<file path="src/rtl/icache.sv">
// Direct-mapped instruction cache: 16 one-word frames, blocking fill from memory control.
// Hits are combinational in IDLE; a miss parks the FSM in FILL until iwait drops.
module icache (
    input  logic        CLK,
    input  logic        nRST,
    input  logic        imemREN,
    input  logic [31:0] imemaddr,
    output logic        ihit,
    output logic [31:0] imemload,
    output logic        iREN,
    output logic [31:0] iaddr,
    input  logic        iwait,
    input  logic [31:0] iload
);

    typedef enum logic {IDLE, FILL} state_t;

    state_t      state, next_state;
    logic [15:0] valid;
    logic [25:0] tags [16];
    logic [31:0] data [16];
    logic [31:0] miss_addr;

    logic [25:0] req_tag;
    logic [3:0]  req_idx;
    logic [25:0] miss_tag;
    logic [3:0]  miss_idx;
    logic        latch_miss;
    logic        fill_en;

    assign req_tag  = imemaddr[31:6];
    assign req_idx  = imemaddr[5:2];
    assign miss_tag = miss_addr[31:6];
    assign miss_idx = miss_addr[5:2];

    always_comb begin
        next_state = state;
        ihit       = 1'b0;
        imemload   = 32'h0;
        iREN       = 1'b0;
        iaddr      = 32'h0;
        latch_miss = 1'b0;
        fill_en    = 1'b0;
        case (state)
            IDLE: begin
                if (imemREN) begin
                    if (valid[req_idx] && (tags[req_idx] == req_tag)) begin
                        ihit     = 1'b1;
                        imemload = data[req_idx];
                    end else begin
                        latch_miss = 1'b1;
                        next_state = FILL;
                    end
                end
            end
            FILL: begin
                // Fill data is written on this edge but never forwarded to imemload.
                iREN  = 1'b1;
                iaddr = miss_addr;
                if (!iwait) begin
                    fill_en    = 1'b1;
                    next_state = IDLE;
                end
            end
            default: next_state = IDLE;
        endcase
    end

    always_ff @(posedge CLK or negedge nRST) begin
        if (!nRST) begin
            state     <= IDLE;
            miss_addr <= 32'h0;
        end else begin
            state <= next_state;
            if (latch_miss)
                miss_addr <= {imemaddr[31:2], 2'b00};
        end
    end

    // Frames are never dirty, so a conflicting fill simply overwrites.
    always_ff @(posedge CLK or negedge nRST) begin
        if (!nRST) begin
            valid <= 16'h0;
            for (int i = 0; i < 16; i++) begin
                tags[i] <= 26'h0;
                data[i] <= 32'h0;
            end
        end else if (fill_en) begin
            valid[miss_idx] <= 1'b1;
            tags[miss_idx]  <= miss_tag;
            data[miss_idx]  <= iload;
        end
    end

endmodule
</file>
<file path="config.mk">
export PLATFORM = asap7
export DESIGN_NAME = icache
export DESIGN_NICKNAME = d
export VERILOG_FILES = /design/src/rtl/icache.sv
export SDC_FILE = /design/constraint.sdc
export NUM_CORES = 1
export LEC_CHECK = 0
export BUFFER_PORTS_ARGS = -buffer_cell BUFx2_ASAP7_75t_R
export CORE_MARGIN = 2.5
export CORE_UTILIZATION = 39
export CORNER = TC
export CTS_CLUSTER_SIZE = 24
export DETAILED_ROUTE_END_ITERATION = 10
export SLEW_MARGIN = 10
export SYNTH_ARGS = -nofsm -noshare
export SYNTH_HDL_FRONTEND = slang
export SYNTH_SLANG_ARGS = --single-unit
</file>
<file path="constraint.sdc">
# times in ps, capacitances in fF
create_clock -name CLK -period 370 [get_ports CLK]
set_input_delay 0 -clock CLK [delete_from_list [all_inputs] [get_ports CLK]]
set_output_delay 0 -clock CLK [all_outputs]
set_load 0.5 [all_outputs]
</file>
==> run_summary.xml, run 1 <==
<?xml version="1.0" encoding="UTF-8"?>
<metrics>
  <group name="run_status">
    <metric name="run_status" unit="">finished, violations left</metric>
    <metric name="failed_checks" unit="">setup timing</metric>
  </group>
  <group name="drt">
    <metric name="drt_drc_violations_left" unit="">0</metric>
    <metric name="vias_per_cell" unit="">8.09</metric>
    <metric name="ant_nets" unit="">0</metric>
    <metric name="detail_route.wirelength" unit="um">23300</metric>
    <metric name="drt_iter0_drc" unit="">1685</metric>
    <metric name="routedWlPerCell" unit="um">3.07</metric>
    <metric name="detailedRoute.firstPassIterationCount" unit="">4</metric>
    <metric name="routed-via-count" unit="">61300</metric>
  </group>
  <group name="synthesis">
    <metric name="sequential_to_total_area_share_from_yosys_stat" unit="%">47.4</metric>
    <metric name="yosys_register_bits" unit="">975</metric>
    <metric name="synthCells" unit="">5530</metric>
    <metric name="summed_instance_area_of_the_synthesized_netlist" unit="um2">780</metric>
    <metric name="synthesized_area_divided_by_synthesized_cell_count" unit="um2">0.141</metric>
    <metric name="synthDistinctLibCells" unit="">39</metric>
    <metric name="yosysWarningCount" unit="">1</metric>
  </group>
  <group name="placed_design">
    <metric name="placed_cells" unit="">7152</metric>
    <metric name="gpl.final_weighted_congestion" unit="">0.590</metric>
    <metric name="post-dp-hpwl" unit="um">14300</metric>
    <metric name="place.port_buffers" unit="">129</metric>
  </group>
  <group name="critical_path">
    <metric name="critical-path-top-cell-by-count" unit="">AND4x2_ASAP7_75t_R</metric>
    <metric name="endpoint_arrival_time_on_the_critical_path" unit="ps">524</metric>
    <metric name="critical_path.slowest_cell" unit="">DFFASRHQNx1_ASAP7_75t_R</metric>
    <metric name="worst-endpoint-required" unit="ps">370</metric>
    <metric name="critical_path_class" unit="">flip-flop to output port</metric>
    <metric name="worst_path_largest_cell_delay" unit="ps">68</metric>
    <metric name="crit_chain" unit="">NAND2x1 -&gt; OA211x2 -&gt; AO21x1 -&gt; XNOR2x2 -&gt; AO32x1 -&gt; AOI211x1 -&gt; AND5x1 -&gt; AND4x2 -&gt; BUFx12f -&gt; BUFx6f -&gt; AND4x2 -&gt; BUFx2</metric>
    <metric name="worstPathBufferInverterCount" unit="">3</metric>
    <metric name="start_kind" unit="">flip-flop</metric>
    <metric name="path_max_fanout" unit="">7</metric>
    <metric name="cp-end-kind" unit="">output port</metric>
    <metric name="critical-path-top-delay-family" unit="">simple AND/OR/NAND/NOR gates</metric>
  </group>
  <group name="sta">
    <metric name="finalMaxSlewViolations" unit="">0</metric>
    <metric name="rsz0062_at_grt" unit="">true</metric>
    <metric name="fin_skew" unit="ps">14.4</metric>
    <metric name="setup_slack" unit="ps">-154</metric>
    <metric name="min_period" unit="ps">524</metric>
    <metric name="max_freq" unit="MHz">1910</metric>
    <metric name="timing.final.crit_share" unit="%">142</metric>
    <metric name="timing.final.setup_violations" unit="">65</metric>
    <metric name="finalHoldWorstSlack" unit="ps">10.9</metric>
    <metric name="worstMarginPinSlew" unit="ps">300</metric>
    <metric name="report.final.hold_viol_count" unit="">0</metric>
    <metric name="max-slew-margin-rel" unit="%">6.26</metric>
  </group>
  <group name="finish">
    <metric name="synthesis_to_finish_area_growth" unit="%">18.9</metric>
    <metric name="drive_gt1_share" unit="%">28.1</metric>
    <metric name="nNetsFinal" unit="">7190</metric>
    <metric name="finish.utilization" unit="%">46.9</metric>
    <metric name="final_cells" unit="">7578</metric>
    <metric name="n_fill_cell" unit="">9917</metric>
    <metric name="antenna_cells" unit="">0</metric>
  </group>
  <group name="grt">
    <metric name="groute.usage.overall" unit="%">10.9</metric>
    <metric name="first_global_vias" unit="">52300</metric>
    <metric name="grt_start_max_net_pins" unit="">141</metric>
    <metric name="overflow_after_grt" unit="">0</metric>
    <metric name="grt_first_pass_wirelength" unit="um">33500</metric>
  </group>
  <group name="power_and_ir_drop">
    <metric name="peakVddDrop" unit="mV">5.67</metric>
    <metric name="power_density" unit="nW/um2">15500</metric>
    <metric name="power.static_leakage" unit="nW">695</metric>
    <metric name="power.total" unit="mW">14.4</metric>
  </group>
  <group name="floorplanning">
    <metric name="floorplan.rows" unit="">164</metric>
    <metric name="floorplan.die_area" unit="um2">2470</metric>
    <metric name="ports_placed_on_the_boundary" unit="">134</metric>
    <metric name="chipHeight" unit="um">49.7</metric>
    <metric name="die_width" unit="um">49.7</metric>
    <metric name="coreArea" unit="um2">1980</metric>
    <metric name="initial_core_util" unit="%">39.4</metric>
  </group>
  <group name="clock_network">
    <metric name="cts_made_buffers" unit="">54</metric>
    <metric name="cts_max_level" unit="">2</metric>
    <metric name="cts-root-buf" unit="">BUFx16f_ASAP7_75t_R</metric>
    <metric name="tritoncts" unit="">done</metric>
    <metric name="cts_num_sinks" unit="">975</metric>
    <metric name="clk_pin_slew" unit="ps">17</metric>
    <metric name="worstSkewPairLatency" unit="ps">103</metric>
    <metric name="clk_path_buf_depth" unit="">3</metric>
  </group>
  <group name="job">
    <metric name="cap_violations" unit="">0</metric>
  </group>
  <group name="worst_hold_path">
    <metric name="min_path_type" unit="">primary input to async pin</metric>
  </group>
</metrics>
cell usage in the layout, fill, tap and decap left out, drive strengths merged, types with 14 or more instances in the layout:
cell type,n
AOI21,356
OR4,37
TIEHI,975
AND3,536
OA31,30
NOR2,375
OA21,109
OAI21,40
AND4,43
BUF,1213
NAND2,473
OR3,104
AO21,817
OA33,14
AND2,201
AO22,32
INV,403
OR2,14
OA211,348
DFFASRHQN,975
metal layers:
layer	vias up	track usage (%)	routed length, um
M1	21000	-	-
M2	35500	26.3	8370
M3	4568	22.8	11700
M4	288	2.22	2800
M5	4	1.43	409
M6	0	0	0
M7	-	0	0
worst min-delay path, stage by stage:
cell and delay, ps:
BUFx2_ASAP7_75t_R 13, BUFx2_ASAP7_75t_R 15, BUFx2_ASAP7_75t_R 16, BUFx8_ASAP7_75t_R 21, BUFx2_ASAP7_75t_R 85
cell usage after synthesis:
cell type | n | area share (%)
NOR3x1_ASAP7_75t_R | 8 | 0.16
AND4x1_ASAP7_75t_R | 13 | 0.17
XOR2x2_ASAP7_75t_R | 1 | 0.021
INVx2_ASAP7_75t_R | 2 | 0.015
OAI22x1_ASAP7_75t_R | 1 | 0.019
OA31x2_ASAP7_75t_R | 30 | 0.84
DFFASRHQNx1_ASAP7_75t_R | 975 | 47
TIELOx1_ASAP7_75t_R | 1 | 0.0056
AOI21x1_ASAP7_75t_R | 356 | 5.3
AND2x2_ASAP7_75t_R | 201 | 2.3
OA211x2_ASAP7_75t_R | 348 | 5.2
BUFx2_ASAP7_75t_R | 529 | 4.9
BUFx6f_ASAP7_75t_R | 9 | 0.17
OR3x1_ASAP7_75t_R | 104 | 1.2
OR2x2_ASAP7_75t_R | 14 | 0.16
AO211x2_ASAP7_75t_R | 3 | 0.090
OA33x2_ASAP7_75t_R | 14 | 0.26
AO22x1_ASAP7_75t_R | 32 | 0.54
BUFx4f_ASAP7_75t_R | 6 | 0.090
BUFx3_ASAP7_75t_R | 25 | 0.28
TIEHIx1_ASAP7_75t_R | 1 | 0.0056
OR4x1_ASAP7_75t_R | 37 | 0.48
AO33x2_ASAP7_75t_R | 9 | 0.17
INVx1_ASAP7_75t_R | 386 | 2.2
AND4x2_ASAP7_75t_R | 30 | 0.45
AO32x1_ASAP7_75t_R | 4 | 0.060
AO21x1_ASAP7_75t_R | 817 | 9.2
AND3x1_ASAP7_75t_R | 536 | 6.0
OAI21x1_ASAP7_75t_R | 40 | 0.60
NAND3x1_ASAP7_75t_R | 8 | 0.16
NOR3x2_ASAP7_75t_R | 1 | 0.037
AOI211x1_ASAP7_75t_R | 2 | 0.045
AOI22x1_ASAP7_75t_R | 8 | 0.15
NOR2x1_ASAP7_75t_R | 375 | 4.2
OA21x2_ASAP7_75t_R | 109 | 1.4
AND5x1_ASAP7_75t_R | 3 | 0.045
XNOR2x2_ASAP7_75t_R | 13 | 0.27
NAND2x1_ASAP7_75t_R | 473 | 5.3
OR5x1_ASAP7_75t_R | 6 | 0.090
timing repair:
item                       4_1_cts  5_1_grt
setup buffers                    3        7
hold endpoints to repair      1368        0
hold buffers                   308        0
setup endpoints to repair       64       69
cloned                           6        1
gates resized for setup         53       14
pin swaps                       14       18
worst paths after layout:
path	to	from	cells after the start	slack, ps
worst max-delay path	imemload[4]	tags[31]	12	-154
worst min-delay path	data[132]	nRST	5	11
worst max register to register	miss_addr[5]	tags[334]	11	-69
worst min register to register	tags[109]	tags[109]	1	58
max in group asynchronous	tags[253]	nRST	7	132
min in group CLK	miss_addr[15]	imemaddr[15]	7	14
layout make-up:
class	instances	area, um2	share of cell area [%]
Inverter	388	17.1	1.85
Multi-Input combinational cell	3596	350	37.8
Clock buffer	83	27.9	3.01
Clock inverter	18	2.32	0.250
Timing Repair Buffer	1130	105	11.3
Tie cell	977	42.7	4.61
Tap cell	411	12.0	1.29
Sequential cell	975	370	39.9
per-stage QoR:
stage	TNS (ps)	worst slack [ps]	area, um2
final	-6836	-154	927
after global routing	-7780	-177	927
after CTS	-7312	-168	925
after detailed placement	-5420	-90.7	869
after global placement	-5353	-87.4	869
after floorplan	-565	-18.9	823
power breakdown:
| part | switching, mW | leakage (nW) | total [mW] | internal [mW] |
|---|---|---|---|---|
| combinational | 2.31 | 470 | 5.26 | 2.95 |
| sequential | 0.922 | 178 | 6.22 | 5.29 |
| clock | 1.18 | 46.7 | 2.88 | 1.70 |
state kept, by name, indices dropped and copies added, names as in the netlist:
signal,cells
state,1
valid,16
data,512
tags,416
miss_addr,30
cell families after synthesis:
group	after synthesis	share of synthesized area [%]
other cells	2	0.0112
buf+inv	957	7.67
xor+xnor	14	0.288
flops	975	47.4
compound gates	1773	23.9
simple gates	1809	20.7
Power figures use the tool's default switching activity.
==> inputs of run 2 (changes only) <==
--- a/config.mk
+++ b/config.mk
@@ -6,7 +6,6 @@
 export NUM_CORES = 1
 export LEC_CHECK = 0
 export BUFFER_PORTS_ARGS = -buffer_cell BUFx2_ASAP7_75t_R
-export CORE_MARGIN = 2.5
 export CORE_UTILIZATION = 39
 export CORNER = TC
 export CTS_CLUSTER_SIZE = 24
==> run 2 against run 1 <==
  * The run ends with hold timing, slew limit, setup timing unresolved
  * Register-to-register slack got worse by 4 ps
  * Fmax is 1.3% lower
  * Non-clock buffer count stayed put
  * Clock skew fell by 2.4 ps
  * Critical path depth is the same
  * Worst setup slack got worse by 6.7 ps
  * Final area hardly changed
  * Combinational power increased by 1%
  * Sequential power is essentially flat
  * Sequential cell count unchanged
  * Die area fell by 12%
  * Critical endpoint is now imemload[21]
  * Largest cell class unchanged
==> run_summary.xml, run 2 (synthesis gave the netlist of run 1 again) <==
<?xml version="1.0" encoding="UTF-8"?>
<metrics>
  <group name="run_status">
    <metric name="run_status" unit="">finished, violations left</metric>
    <metric name="failed_checks" unit="">hold timing, slew limit, setup timing</metric>
  </group>
  <group name="sta">
    <metric name="worstMarginPinSlew" unit="ps">325</metric>
    <metric name="finalMaxSlewViolations" unit="">11</metric>
    <metric name="rsz0062_at_grt" unit="">true</metric>
    <metric name="setup_slack" unit="ps">-161</metric>
    <metric name="report.final.hold_viol_count" unit="">1</metric>
    <metric name="timing.final.setup_violations" unit="">64</metric>
    <metric name="finalHoldWorstSlack" unit="ps">-2.39</metric>
    <metric name="fin_skew" unit="ps">12.0</metric>
    <metric name="min_period" unit="ps">531</metric>
    <metric name="max_freq" unit="MHz">1880</metric>
    <metric name="timing.final.crit_share" unit="%">143</metric>
    <metric name="max-slew-margin-rel" unit="%">-1.58</metric>
  </group>
  <group name="power_and_ir_drop">
    <metric name="peakVddDrop" unit="mV">5.52</metric>
    <metric name="power.total" unit="mW">14.4</metric>
    <metric name="power.static_leakage" unit="nW">699</metric>
    <metric name="power_density" unit="nW/um2">15500</metric>
  </group>
  <group name="finish">
    <metric name="final_cells" unit="">7578</metric>
    <metric name="drive_gt1_share" unit="%">28.2</metric>
    <metric name="largest_registers" unit="">data (512), tags (416), miss_addr (30)</metric>
    <metric name="largest_register" unit="">data</metric>
    <metric name="post-route-cell-area" unit="um2">927</metric>
    <metric name="finish.utilization" unit="%">46.6</metric>
    <metric name="nNetsFinal" unit="">7190</metric>
    <metric name="synthesis_to_finish_area_growth" unit="%">18.9</metric>
    <metric name="largest_register_ff_count" unit="">512</metric>
    <metric name="antenna_cells" unit="">0</metric>
    <metric name="most_frequent_cells_in_the_layout" unit="">975 x DFFASRHQNx1_ASAP7_75t_R, 975 x TIEHIx1_ASAP7_75t_R, 817 x AO21x1_ASAP7_75t_R</metric>
  </group>
  <group name="grt">
    <metric name="overflow_after_grt" unit="">0</metric>
    <metric name="groute.usage.overall" unit="%">12.6</metric>
    <metric name="grt_first_pass_wirelength" unit="um">33700</metric>
    <metric name="first_global_vias" unit="">52500</metric>
    <metric name="grt_start_max_net_pins" unit="">128</metric>
  </group>
  <group name="critical_path">
    <metric name="crit_chain" unit="">AND2x2 -&gt; AO21x1 -&gt; AO22x1 -&gt; OR3x1 -&gt; AO33x2 -&gt; INVx1 -&gt; AND5x1 -&gt; AND4x1 -&gt; BUFx6f -&gt; BUFx6f -&gt; AND4x2 -&gt; BUFx2</metric>
    <metric name="start_kind" unit="">flip-flop</metric>
    <metric name="worst-endpoint-required" unit="ps">370</metric>
    <metric name="critical_path_class" unit="">flip-flop to output port</metric>
    <metric name="worst_path_largest_cell_delay" unit="ps">65</metric>
    <metric name="critical-path-top-cell-by-count" unit="">BUFx6f_ASAP7_75t_R</metric>
    <metric name="path_max_fanout" unit="">11</metric>
    <metric name="cp-end-kind" unit="">output port</metric>
    <metric name="rr_startpoint" unit="">tags[334]</metric>
    <metric name="critical_path.slowest_cell" unit="">DFFASRHQNx1_ASAP7_75t_R</metric>
    <metric name="endpoint_arrival_time_on_the_critical_path" unit="ps">531</metric>
    <metric name="cp-startpoint" unit="">tags[104]</metric>
  </group>
  <group name="placed_design">
    <metric name="placed_cells" unit="">7163</metric>
    <metric name="place.port_buffers" unit="">129</metric>
    <metric name="gpl.final_weighted_congestion" unit="">0.589</metric>
    <metric name="post_dp_cell_area" unit="um2">871</metric>
    <metric name="post-dp-hpwl" unit="um">14100</metric>
  </group>
  <group name="job">
    <metric name="cap_violations" unit="">0</metric>
  </group>
  <group name="drt">
    <metric name="ant_nets" unit="">0</metric>
    <metric name="drt_drc_violations_left" unit="">0</metric>
    <metric name="detailedRoute.firstPassIterationCount" unit="">5</metric>
    <metric name="routedWlPerCell" unit="um">3.10</metric>
    <metric name="routed-via-count" unit="">62000</metric>
    <metric name="detail_route.wirelength" unit="um">23500</metric>
    <metric name="drt_iter0_drc" unit="">1723</metric>
    <metric name="vias_per_cell" unit="">8.18</metric>
  </group>
  <group name="clock_network">
    <metric name="cts_made_buffers" unit="">54</metric>
    <metric name="worstSkewPairLatency" unit="ps">100</metric>
    <metric name="cts_num_sinks" unit="">975</metric>
    <metric name="tritoncts" unit="">done</metric>
    <metric name="clk_path_buf_depth" unit="">3</metric>
    <metric name="cts_max_level" unit="">2</metric>
    <metric name="clk_pin_slew" unit="ps">16</metric>
    <metric name="cts-root-buf" unit="">BUFx16f_ASAP7_75t_R</metric>
  </group>
  <group name="worst_hold_path">
    <metric name="min_path_type" unit="">primary input to async pin</metric>
  </group>
  <group name="floorplanning">
    <metric name="ports_placed_on_the_boundary" unit="">134</metric>
    <metric name="initial_core_util" unit="%">39.2</metric>
    <metric name="die_width" unit="um">46.7</metric>
    <metric name="floorplan.rows" unit="">165</metric>
    <metric name="coreArea" unit="um2">1990</metric>
    <metric name="floorplan.die_area" unit="um2">2180</metric>
    <metric name="chipHeight" unit="um">46.7</metric>
  </group>
</metrics>
-- run 2: where the power goes --
part / internal (mW) / switching, mW
logic: 2.98 / 2.33
clock network: 1.70 / 1.17
registers: 5.29 / 0.923
-- run 2: final timing paths --
kind / to / slack (ps) / cells after the start
setup reg to reg: state / -73 / 10
setup / recovery: imemload[21] / -161 / 12
max in group asynchronous: tags[225] / 132 / 6
hold reg to reg: tags[411] / 58 / 1
min in group CLK: miss_addr[22] / 11 / 7
hold / removal: data[477] / -2 / 5
-- run 2: repair_timing --
item,in CTS,in global routing
hold buffers,291,0
pin swaps,59,11
setup buffers,4,5
cloned,10,5
endpoints found under the hold margin,1419,0
setup endpoints to repair,64,66
resized for setup,48,25
-- run 2: per-layer routing --
metal  wire length, um  vias to the layer above  global-route usage, %
M1                   -                    21000                      -
M2                8280                    35900                   30.6
M3               11900                     4810                   26.7
M4                2920                      280                   2.52
M5                 370                        2                   1.43
M6                   3                        0                      0
M7                   0                        -                      0
-- run 2: final cells by class --
type	count	area [um2]
Clock buffer	81	28.0
Clock inverter	18	1.55
Fill cell	9887	1060
Inverter	388	17.1
Multi-Input combinational cell	3596	350
Sequential cell	975	370
Tap cell	413	12.0
Tie cell	977	42.7
Timing Repair Buffer	1130	106
-- run 2: worst max-delay path: cells and delay by family (launching register included) --
| family | cells | cell delay [ps] |
|---|---|---|
| simple gates | 5 | 177 |
| buf+inv | 4 | 84 |
| compound gates | 3 | 96 |
| flops | 1 | 65 |
-- run 2: per-stage QoR --
| stage | setup slack (ps) | setup TNS [ps] | hold WS, ps |
|---|---|---|---|
| floorplan | -18.9 | -565 | -21.2 |
| global placement | -81.8 | -4516 | 14.9 |
| CTS | -165 | -6957 | 0.647 |
| finish | -161 | -7203 | -2.39 |
| detailed placement | -83.9 | -4925 | 18.1 |
| global route | -172 | -7708 | 5.07 |
==> inputs of run 3 (changes only) <==
--- a/config.mk
+++ b/config.mk
@@ -14,3 +14,4 @@
 export SYNTH_ARGS = -nofsm -noshare
 export SYNTH_HDL_FRONTEND = slang
 export SYNTH_SLANG_ARGS = --single-unit
+export TNS_END_PERCENT = 20
==> run 3 against run 2 <==
  * The run ends with setup timing unresolved
  * Clock power increased by 2%
  * Non-clock buffer count shrank 14
  * Die area stayed put
  * Core utilization fell by 0.16 points
==> run_summary.xml, run 3 (synthesis gave the netlist of run 1 again) <==
<?xml version="1.0" encoding="UTF-8"?>
<metrics>
  <group name="sta">
    <metric name="min_period" unit="ps">523</metric>
    <metric name="finalHoldWorstSlack" unit="ps">10.8</metric>
    <metric name="max_freq" unit="MHz">1910</metric>
    <metric name="timing.final.setup_violations" unit="">64</metric>
    <metric name="timing.final.crit_share" unit="%">141</metric>
    <metric name="report.final.hold_viol_count" unit="">0</metric>
    <metric name="fin_skew" unit="ps">14.5</metric>
    <metric name="finalMaxSlewViolations" unit="">0</metric>
    <metric name="worstMarginPinSlew" unit="ps">306</metric>
    <metric name="setup_slack" unit="ps">-153</metric>
    <metric name="rsz0062_at_grt" unit="">true</metric>
    <metric name="max-slew-margin-rel" unit="%">4.36</metric>
  </group>
  <group name="placed_design">
    <metric name="place.port_buffers" unit="">129</metric>
    <metric name="gpl.final_weighted_congestion" unit="">0.589</metric>
    <metric name="post_dp_cell_area" unit="um2">869</metric>
    <metric name="placed_cells" unit="">7157</metric>
    <metric name="post-dp-hpwl" unit="um">14300</metric>
  </group>
  <group name="grt">
    <metric name="grt_first_pass_wirelength" unit="um">33300</metric>
    <metric name="groute.usage.overall" unit="%">12.4</metric>
    <metric name="overflow_after_grt" unit="">0</metric>
    <metric name="grt_start_max_net_pins" unit="">140</metric>
    <metric name="first_global_vias" unit="">52600</metric>
  </group>
  <group name="critical_path">
    <metric name="worst_path_largest_cell_delay" unit="ps">63</metric>
    <metric name="path_max_fanout" unit="">7</metric>
    <metric name="critical_path_class" unit="">flip-flop to output port</metric>
    <metric name="rrSetupSlack" unit="ps">-57</metric>
    <metric name="worstReg2RegEnd" unit="">miss_addr[23]</metric>
    <metric name="crit_chain" unit="">AND2x2 -&gt; AO21x1 -&gt; AO22x1 -&gt; OR3x1 -&gt; AO33x2 -&gt; INVx1 -&gt; AND5x1 -&gt; AND4x1 -&gt; BUFx6f -&gt; BUFx6f -&gt; AND4x2 -&gt; BUFx3</metric>
    <metric name="worstRegToRegCells" unit="">10</metric>
    <metric name="critical-path-top-delay-family" unit="">simple AND/OR/NAND/NOR gates</metric>
    <metric name="critical_path.slowest_cell" unit="">DFFASRHQNx1_ASAP7_75t_R</metric>
    <metric name="start_kind" unit="">flip-flop</metric>
    <metric name="worstPathBufferInverterCount" unit="">4</metric>
    <metric name="worst-endpoint-required" unit="ps">370</metric>
    <metric name="endpoint_arrival_time_on_the_critical_path" unit="ps">523</metric>
    <metric name="rr_startpoint" unit="">tags[334]</metric>
    <metric name="critical-path-top-cell-by-count" unit="">BUFx6f_ASAP7_75t_R</metric>
    <metric name="cp-end-kind" unit="">output port</metric>
  </group>
  <group name="clock_network">
    <metric name="clk_pin_slew" unit="ps">16</metric>
    <metric name="tritoncts" unit="">done</metric>
    <metric name="worstSkewPairLatency" unit="ps">100</metric>
    <metric name="clk_path_buf_depth" unit="">3</metric>
    <metric name="cts_made_buffers" unit="">55</metric>
    <metric name="cts-root-buf" unit="">BUFx16f_ASAP7_75t_R</metric>
    <metric name="cts_max_level" unit="">2</metric>
    <metric name="cts_num_sinks" unit="">975</metric>
  </group>
  <group name="floorplanning">
    <metric name="floorplan.die_area" unit="um2">2180</metric>
    <metric name="coreArea" unit="um2">1990</metric>
    <metric name="initial_core_util" unit="%">39.2</metric>
    <metric name="die_width" unit="um">46.7</metric>
    <metric name="ports_placed_on_the_boundary" unit="">134</metric>
    <metric name="chipHeight" unit="um">46.7</metric>
    <metric name="floorplan.rows" unit="">165</metric>
  </group>
  <group name="run_status">
    <metric name="run_status" unit="">finished, violations left</metric>
    <metric name="failed_checks" unit="">setup timing</metric>
  </group>
  <group name="drt">
    <metric name="drt_iter0_drc" unit="">1700</metric>
    <metric name="routed-via-count" unit="">61400</metric>
    <metric name="drt_drc_violations_left" unit="">0</metric>
    <metric name="ant_nets" unit="">0</metric>
    <metric name="detail_route.wirelength" unit="um">23000</metric>
    <metric name="detailedRoute.firstPassIterationCount" unit="">5</metric>
    <metric name="routedWlPerCell" unit="um">3.04</metric>
    <metric name="vias_per_cell" unit="">8.11</metric>
  </group>
  <group name="finish">
    <metric name="nNetsFinal" unit="">7177</metric>
    <metric name="largest_register" unit="">data</metric>
    <metric name="drive_gt1_share" unit="%">28.0</metric>
    <metric name="post-route-cell-area" unit="um2">924</metric>
    <metric name="largest_register_ff_count" unit="">512</metric>
    <metric name="most_frequent_cells_in_the_layout" unit="">975 x DFFASRHQNx1_ASAP7_75t_R, 975 x TIEHIx1_ASAP7_75t_R, 817 x AO21x1_ASAP7_75t_R</metric>
    <metric name="antenna_cells" unit="">0</metric>
    <metric name="final_cells" unit="">7565</metric>
    <metric name="largest_registers" unit="">data (512), tags (416), miss_addr (30)</metric>
    <metric name="synthesis_to_finish_area_growth" unit="%">18.5</metric>
  </group>
  <group name="power_and_ir_drop">
    <metric name="power.static_leakage" unit="nW">690</metric>
    <metric name="sequentialPowerShare" unit="%">43.3</metric>
    <metric name="pwr-share-comb" unit="%">36.4</metric>
    <metric name="p_sw_share" unit="%">30.7</metric>
    <metric name="switchingPower" unit="mW">4.41</metric>
    <metric name="internal_power" unit="mW">9.95</metric>
    <metric name="power_density" unit="nW/um2">15500</metric>
    <metric name="peakVddDrop" unit="mV">5.25</metric>
    <metric name="power.total" unit="mW">14.4</metric>
    <metric name="power.share.clock" unit="%">20.3</metric>
  </group>
  <group name="worst_hold_path">
    <metric name="holdCritStartpoint" unit="">imemaddr[26]</metric>
    <metric name="whs_path_depth" unit="">7</metric>
    <metric name="hold_path_end" unit="">miss_addr[26]</metric>
    <metric name="min_path_type" unit="">primary input to flip-flop</metric>
  </group>
  <group name="job">
    <metric name="cap_violations" unit="">0</metric>
  </group>
</metrics>
[run 3: cell count changes in the layout (fill, tap and decap cells not counted), sizes merged]
cell | before | now
CKINVDC | 0 | 1
INV | 406 | 402
BUF | 1211 | 1201
[run 3: area by class of cell]
class | count | area [um2]
multi-input combinational | 3596 | 350
clock inverter | 15 | 1.62
fill | 9996 | 1070
inverter | 388 | 17.1
clock buffer | 85 | 28.6
tie | 977 | 42.7
sequential | 975 | 370
timing repair buffer | 1116 | 102
tap | 413 | 12.0
[run 3: routing by layer]
| metal | up-vias | track usage, % | routed length, um |
|---|---|---|---|
| M1 | 21000 | - | - |
| M2 | 35700 | 29.7 | 8160 |
| M3 | 4419 | 26.5 | 11800 |
| M4 | 284 | 2.24 | 2610 |
| M5 | 13 | 1.73 | 460 |
| M6 | 6 | 0.00570 | 17 |
| M7 | - | 0.0661 | 19 |
[run 3: per-stage QoR]
step,TNS (ps),util (%),setup WS (ps)
floorplan,-565,-,-18.9
global placement,-4617,43.7,-77.9
detailed placement,-4730,43.7,-78.4
CTS,-6731,46.4,-162
global route,-7060,46.4,-166
finish,-6512,46.4,-153
[run 3: repair_timing]
item	in CTS	in global routing
endpoints found under the setup margin	64	84
setup buffers	2	6
hold buffers	297	0
endpoints found under the hold margin	1424	0
pin swaps	18	18
gates resized for setup	47	10
gates cloned	2	0
[run 3: worst max path at each step]
stage / depth (start not counted) / end / from / slack, ps
2_1_floorplan: 10 / miss_addr[3] / tags[50] / -19
3_3_place_gp: 12 / miss_addr[28] / imemaddr[2] / -78
3_5_place_dp: 12 / miss_addr[21] / imemaddr[2] / -78
4_1_cts: 12 / imemload[9] / tags[312] / -162
5_1_grt: 12 / imemload[3] / tags[156] / -166
6_report: 12 / imemload[9] / tags[0] / -153
[run 3: power groups by stage]
stage | Clock [mW] | Combinational [mW] | Sequential, mW
after global routing | 3.01 | 5.45 | 6.30
final | 2.92 | 5.23 | 6.22
after detailed placement | 0 | 5.05 | 6.29
after floorplan | 0 | 3.66 | 6.24
after global placement | 0 | 5.00 | 6.29
after CTS | 2.92 | 5.18 | 6.22
[run 3: worst reg2reg max path, stage delays in order, from the launching register on]
cell	delay (ps)
DFFASRHQNx1_ASAP7_75t_R	66
AND2x2_ASAP7_75t_R	28
AO211x2_ASAP7_75t_R	22
OA211x2_ASAP7_75t_R	42
OA211x2_ASAP7_75t_R	34
OR4x1_ASAP7_75t_R	37
OR5x1_ASAP7_75t_R	56
BUFx6f_ASAP7_75t_R	33
OR4x1_ASAP7_75t_R	45
OA31x2_ASAP7_75t_R	27
OAI21x1_ASAP7_75t_R	8
